File: src/rtl/bcd_scan_display.sv
// Multiplexed 7-segment driver for up to 8 BCD digits, with leading-zero blanking and a dash for codes 10..15.
// Latency: load to seg takes 2 edges; an, seg and digit_idx are registered together. There is no backpressure: load is always accepted.
module bcd_scan_display #(
   parameter int NUM_DIGITS = 4,
   parameter int SCAN_DIV   = 4
) (
   input  logic                    clk,
   input  logic                    reset,
   input  logic                    load,
   input  logic [4*NUM_DIGITS-1:0] bcd_in,
   input  logic                    blank_lz,
   output logic [6:0]              seg,
   output logic [NUM_DIGITS-1:0]   an,
   output logic [2:0]              digit_idx,
   output logic                    frame_done
);

   localparam int             PW       = (SCAN_DIV > 1) ? $clog2(SCAN_DIV) : 1;
   localparam logic [PW-1:0]  PS_LAST  = PW'(SCAN_DIV - 1);
   localparam logic [2:0]     IDX_LAST = 3'(NUM_DIGITS - 1);

   logic [PW-1:0]           prescaler;
   logic [4*NUM_DIGITS-1:0] shadow;
   logic                    tick;
   logic [2:0]              idx_next;
   logic [3:0]              cur_digit;
   logic                    any_nz;
   logic                    sel_nz;
   logic                    blank;
   logic [6:0]              seg_next;
   logic [NUM_DIGITS-1:0]   an_next;

   function automatic logic [6:0] decode(input logic [3:0] d);
      case (d)
         4'd0:    decode = 7'h3F;
         4'd1:    decode = 7'h06;
         4'd2:    decode = 7'h5B;
         4'd3:    decode = 7'h4F;
         4'd4:    decode = 7'h66;
         4'd5:    decode = 7'h6D;
         4'd6:    decode = 7'h7D;
         4'd7:    decode = 7'h07;
         4'd8:    decode = 7'h7F;
         4'd9:    decode = 7'h6F;
         default: decode = 7'h40;
      endcase
   endfunction

   always_comb begin
      tick      = (prescaler == PS_LAST);
      idx_next  = digit_idx;
      cur_digit = 4'd0;
      any_nz    = 1'b0;
      sel_nz    = 1'b0;
      if (tick) begin
         idx_next = (digit_idx == IDX_LAST) ? 3'd0 : digit_idx + 3'd1;
      end
      // Walk from the top digit down so any_nz means "this digit or a higher one is nonzero".
      for (int i = NUM_DIGITS - 1; i >= 0; i--) begin
         any_nz = any_nz | (shadow[4*i +: 4] != 4'd0);
         if (i == int'(idx_next)) begin
            cur_digit = shadow[4*i +: 4];
            sel_nz    = any_nz;
         end
      end
      blank    = blank_lz && (idx_next != 3'd0) && !sel_nz;
      seg_next = blank ? 7'h00 : decode(cur_digit);
      an_next  = NUM_DIGITS'(1) << idx_next;
   end

   always_ff @(posedge clk) begin
      if (reset) begin
         prescaler  <= '0;
         digit_idx  <= 3'd0;
         shadow     <= '0;
         an         <= '0;
         seg        <= 7'h00;
         frame_done <= 1'b0;
      end else begin
         prescaler  <= tick ? '0 : prescaler + PW'(1);
         digit_idx  <= idx_next;
         frame_done <= tick && (digit_idx == IDX_LAST);
         if (load) begin
            shadow <= bcd_in;
         end
         an  <= an_next;
         seg <= seg_next;
      end
   end

endmodule

File: config.mk
export PLATFORM = asap7
export DESIGN_NAME = bcd_scan_display
export DESIGN_NICKNAME = d
export VERILOG_FILES = /design/src/rtl/bcd_scan_display.sv
export SDC_FILE = /design/constraint.sdc
export NUM_CORES = 1
export LEC_CHECK = 0
export ABC_AREA = 0
export ABC_CLOCK_PERIOD_IN_PS = 280
export CAP_MARGIN = 20
export CORE_MARGIN = 0.5
export CORE_UTILIZATION = 35
export CORNER = BC
export CTS_CLUSTER_DIAMETER = 50
export DETAILED_ROUTE_END_ITERATION = 8
export DONT_BUFFER_PORTS = 1
export PLACE_DENSITY = 0.49
export SLEW_MARGIN = 20
export SYNTH_ARGS = -nofsm -noshare
export SYNTH_HDL_FRONTEND = slang
export SYNTH_SLANG_ARGS = --single-unit
File: constraint.sdc
# times in ps, capacitances in fF
create_clock -name clk -period 280 [get_ports clk]
set_clock_uncertainty 10 [all_clocks]
set_input_delay 56 -clock clk [delete_from_list [all_inputs] [get_ports clk]]
set_output_delay 56 -clock clk [all_outputs]
set_load 2 [all_outputs]
==> results.toml <==
[status]
outcome = "finished clean"

[sta]
fmax_mhz = 3930
tightest_slew_ps = 96.5
slew_viol_final = 0
setup_viol = 0
relSlewSlack = 0.698
fin_crit_ps = 255
hold_ws_ps = 6.95
rsz0062_at_grt = "false"
tns_ps = 0
min_period_over_period = 0.909
layout_setup_ws_ps = 25.4
hold_violations = 0

[drt]
viasPerCell = 6.84
drtIter0Drc = 44
drc_errors = 0
detail_route.first_pass.iterations = 2
wl_per_cell_um = 1.78
vias = 1826
drt_wl_total_um = 475
ant_nets = 0

[logic_synthesis]
synthesis.nets = 224
syn_area_um2 = 26.2
async_reset_ff_frac = 0
synth.area.top_cells = "DFFHQNx1 (37%), OA211x2 (8.5%), NAND2x1 (8.0%)"
yosys.area.top_type = "DFFHQNx1"
ys.flop_type = "DFFHQNx1"
synth_area_per_cell_um2 = 0.128
synth_common_cells = "DFFHQNx1 (33), NAND2x1 (24), INVx1 (23), OA211x2 (19), OR5x1 (13)"
synthCells = 204
post_synth_num_cell_types = 30
synth_top_area_share = 0.368
synth_seq_cells = 33
ys_seq_area_frac = 0.368
yosysMostFrequentCell = "DFFHQNx1"
ys_warn_count = 1

[setup_path]
cp-end-kind = "flop"
crit_chain = "NOR2x1, AND5x1, OR5x1, NOR2x1, OA21x2, OA211x2"
arrival_ps = 277
critPathLaunchType = "flop"
crit_type = "flop to flop"
crit_fanout = 10
critical_path_cell_count = 6
max_stage_delay_ps = 63
r2r_end = "seg[3]"
r2r_cells = 6
cp.buffers_inverters = 0
cp.required_ps = 302
cp_slowest_cell = "DFFHQNx1"
r2r_setup_slack_ps = 25
r2r-start = "prescaler[0]"
critPathTopFamily = "simple AND/OR/NAND/NOR gates"
crit_path_end = "seg[3]"
path_common_cell = "NOR2x1"
crit_path_start = "prescaler[0]"

[power_and_ir_drop]
max-vdd-ir-drop_mv = 2.40
p_switching_uw = 122
p_int_uw = 262
clkPwrFrac = 0.267
p_total_uw = 384
seqPwrFrac = 0.534
powerDensity_nw_per_um2 = 13800
leakage_nw = 16.6
swShare = 0.317
combPwrFrac = 0.198

[floorplanning]
io_pins = 35
initial_core_util = 0.364
chipWidth_um = 9.65
num_rows = 31
die_area_um2 = 93.1
die_y_um = 9.65
coreArea_um2 = 71.9

[clocking]
clockBufferDepth = 2
cts_hold_buf = 1
cts_resized = 0
clock_latency_ps = 40
post-cts-setup-buffers = 0
htree_levels = 2
cts_made_buffers = 5
cts.clk_slew.worst_paths_ps = 27
root_buffer = "BUFx2"
cts.sinks = 33
cts_tree = "done"

[global_routing]
grt_pass1_vias = 1636
grt_pass1_wl_um = 760
grt_max_degree = 25
grt_usage = 0.0659
gr-total-overflow = 0

[flow_run]
drv_cap = 0

[cells_and_area]
antennaDiodeCount = 0
num-nets-final = 224
drive_above_1_share = 0.283
area_growth_pct = 6.30
instances_no_fill = 267

[placed_design]
gp_congestion = 0.500
portBuffers = 0
dp_cells = 258
dp_hpwl_um = 370
pre_cts_slack_ps = 25.3

[worst_hold_path]
min-delay-start = "reset"
min_path_type = "input port to flop"
==> cell families (layout without fill, tap and decap cells) <==
family          after synthesis  in the layout  synth area share
compound gates               38             38             0.175
flops                        33             33             0.368
buf+inv                      39             40            0.0969
simple gates                 93             93             0.354
xor+xnor                      1              1           0.00613
==> power groups by stage <==
stage	clock network [mW]	logic (mW)	registers, mW
finish	0.103	0.0762	0.205
floorplan	0	0.0771	0.207
global placement	0	0.0755	0.212
detailed placement	0	0.0759	0.212
CTS	0.104	0.0764	0.205
global route	0.110	0.0796	0.206
==> through the flow <==
step / cell area [µm²] / utilization
floorplan: 26.2 / -
global placement: 27.1 / 0.377
detailed placement: 27.1 / 0.377
CTS: 27.8 / 0.387
global route: 27.8 / 0.387
finish: 27.8 / 0.387
==> layout make-up <==
class | instances | area [µm²]
tap | 62 | 1.81
inverter | 24 | 1.06
clock buffer | 5 | 0.365
clock inverter | 3 | 0.262
timing repair buffer | 8 | 0.685
multi-input combinational | 132 | 14.0
sequential | 33 | 9.62
fill | 387 | 44.0
==> cell usage in the layout (no fill, tap or decap), types with 3 or more instances in the layout <==
cell type	netlist	routed
INVx1	23	23
OA21x2	8	8
AO21x1	3	3
OA211x2	19	19
DFFHQNx1	33	33
NOR2x1	5	5
OR2x2	3	3
AND3x1	7	7
BUFx2	9	6
AND5x1	10	10
OR4x1	7	7
BUFx3	0	7
OR5x1	13	13
NAND2x1	24	24
OR3x1	5	5
AND4x1	9	9
AND2x2	6	6
==> per-layer routing <==
layer | wire, µm | vias to the layer above | GRT usage
M7 | 0 | - | 0
M6 | 0 | 0 | 0
M2 | 193 | 948 | 0.152
M1 | - | 753 | -
M5 | 19 | 0 | 0.0246
M4 | 37 | 24 | 0.0245
M3 | 225 | 101 | 0.122
==> worst register-to-register path: cells and delay by family (launching register included) <==
kind	cells	stage delay, ps
flip-flops	1	63
AND/OR/NAND/NOR	4	135
AO/OA/AOI/OAI	2	41
==> state kept, by name (all words and copies together), names as in the netlist <==
name        count
prescaler       2
an              4
digit_idx       3
frame_done      1
seg             7
shadow         16
==> worst min path at each step <==
stage                     depth (start not counted)    endpoint
final                                             2       an[1]
after global routing                              2       an[1]
after CTS                                         2       an[1]
after detailed placement                          1  frame_done
after global placement                            1  frame_done
after floorplan                                   1       an[0]
No activity file was read; power rests on OpenSTA's default activity.
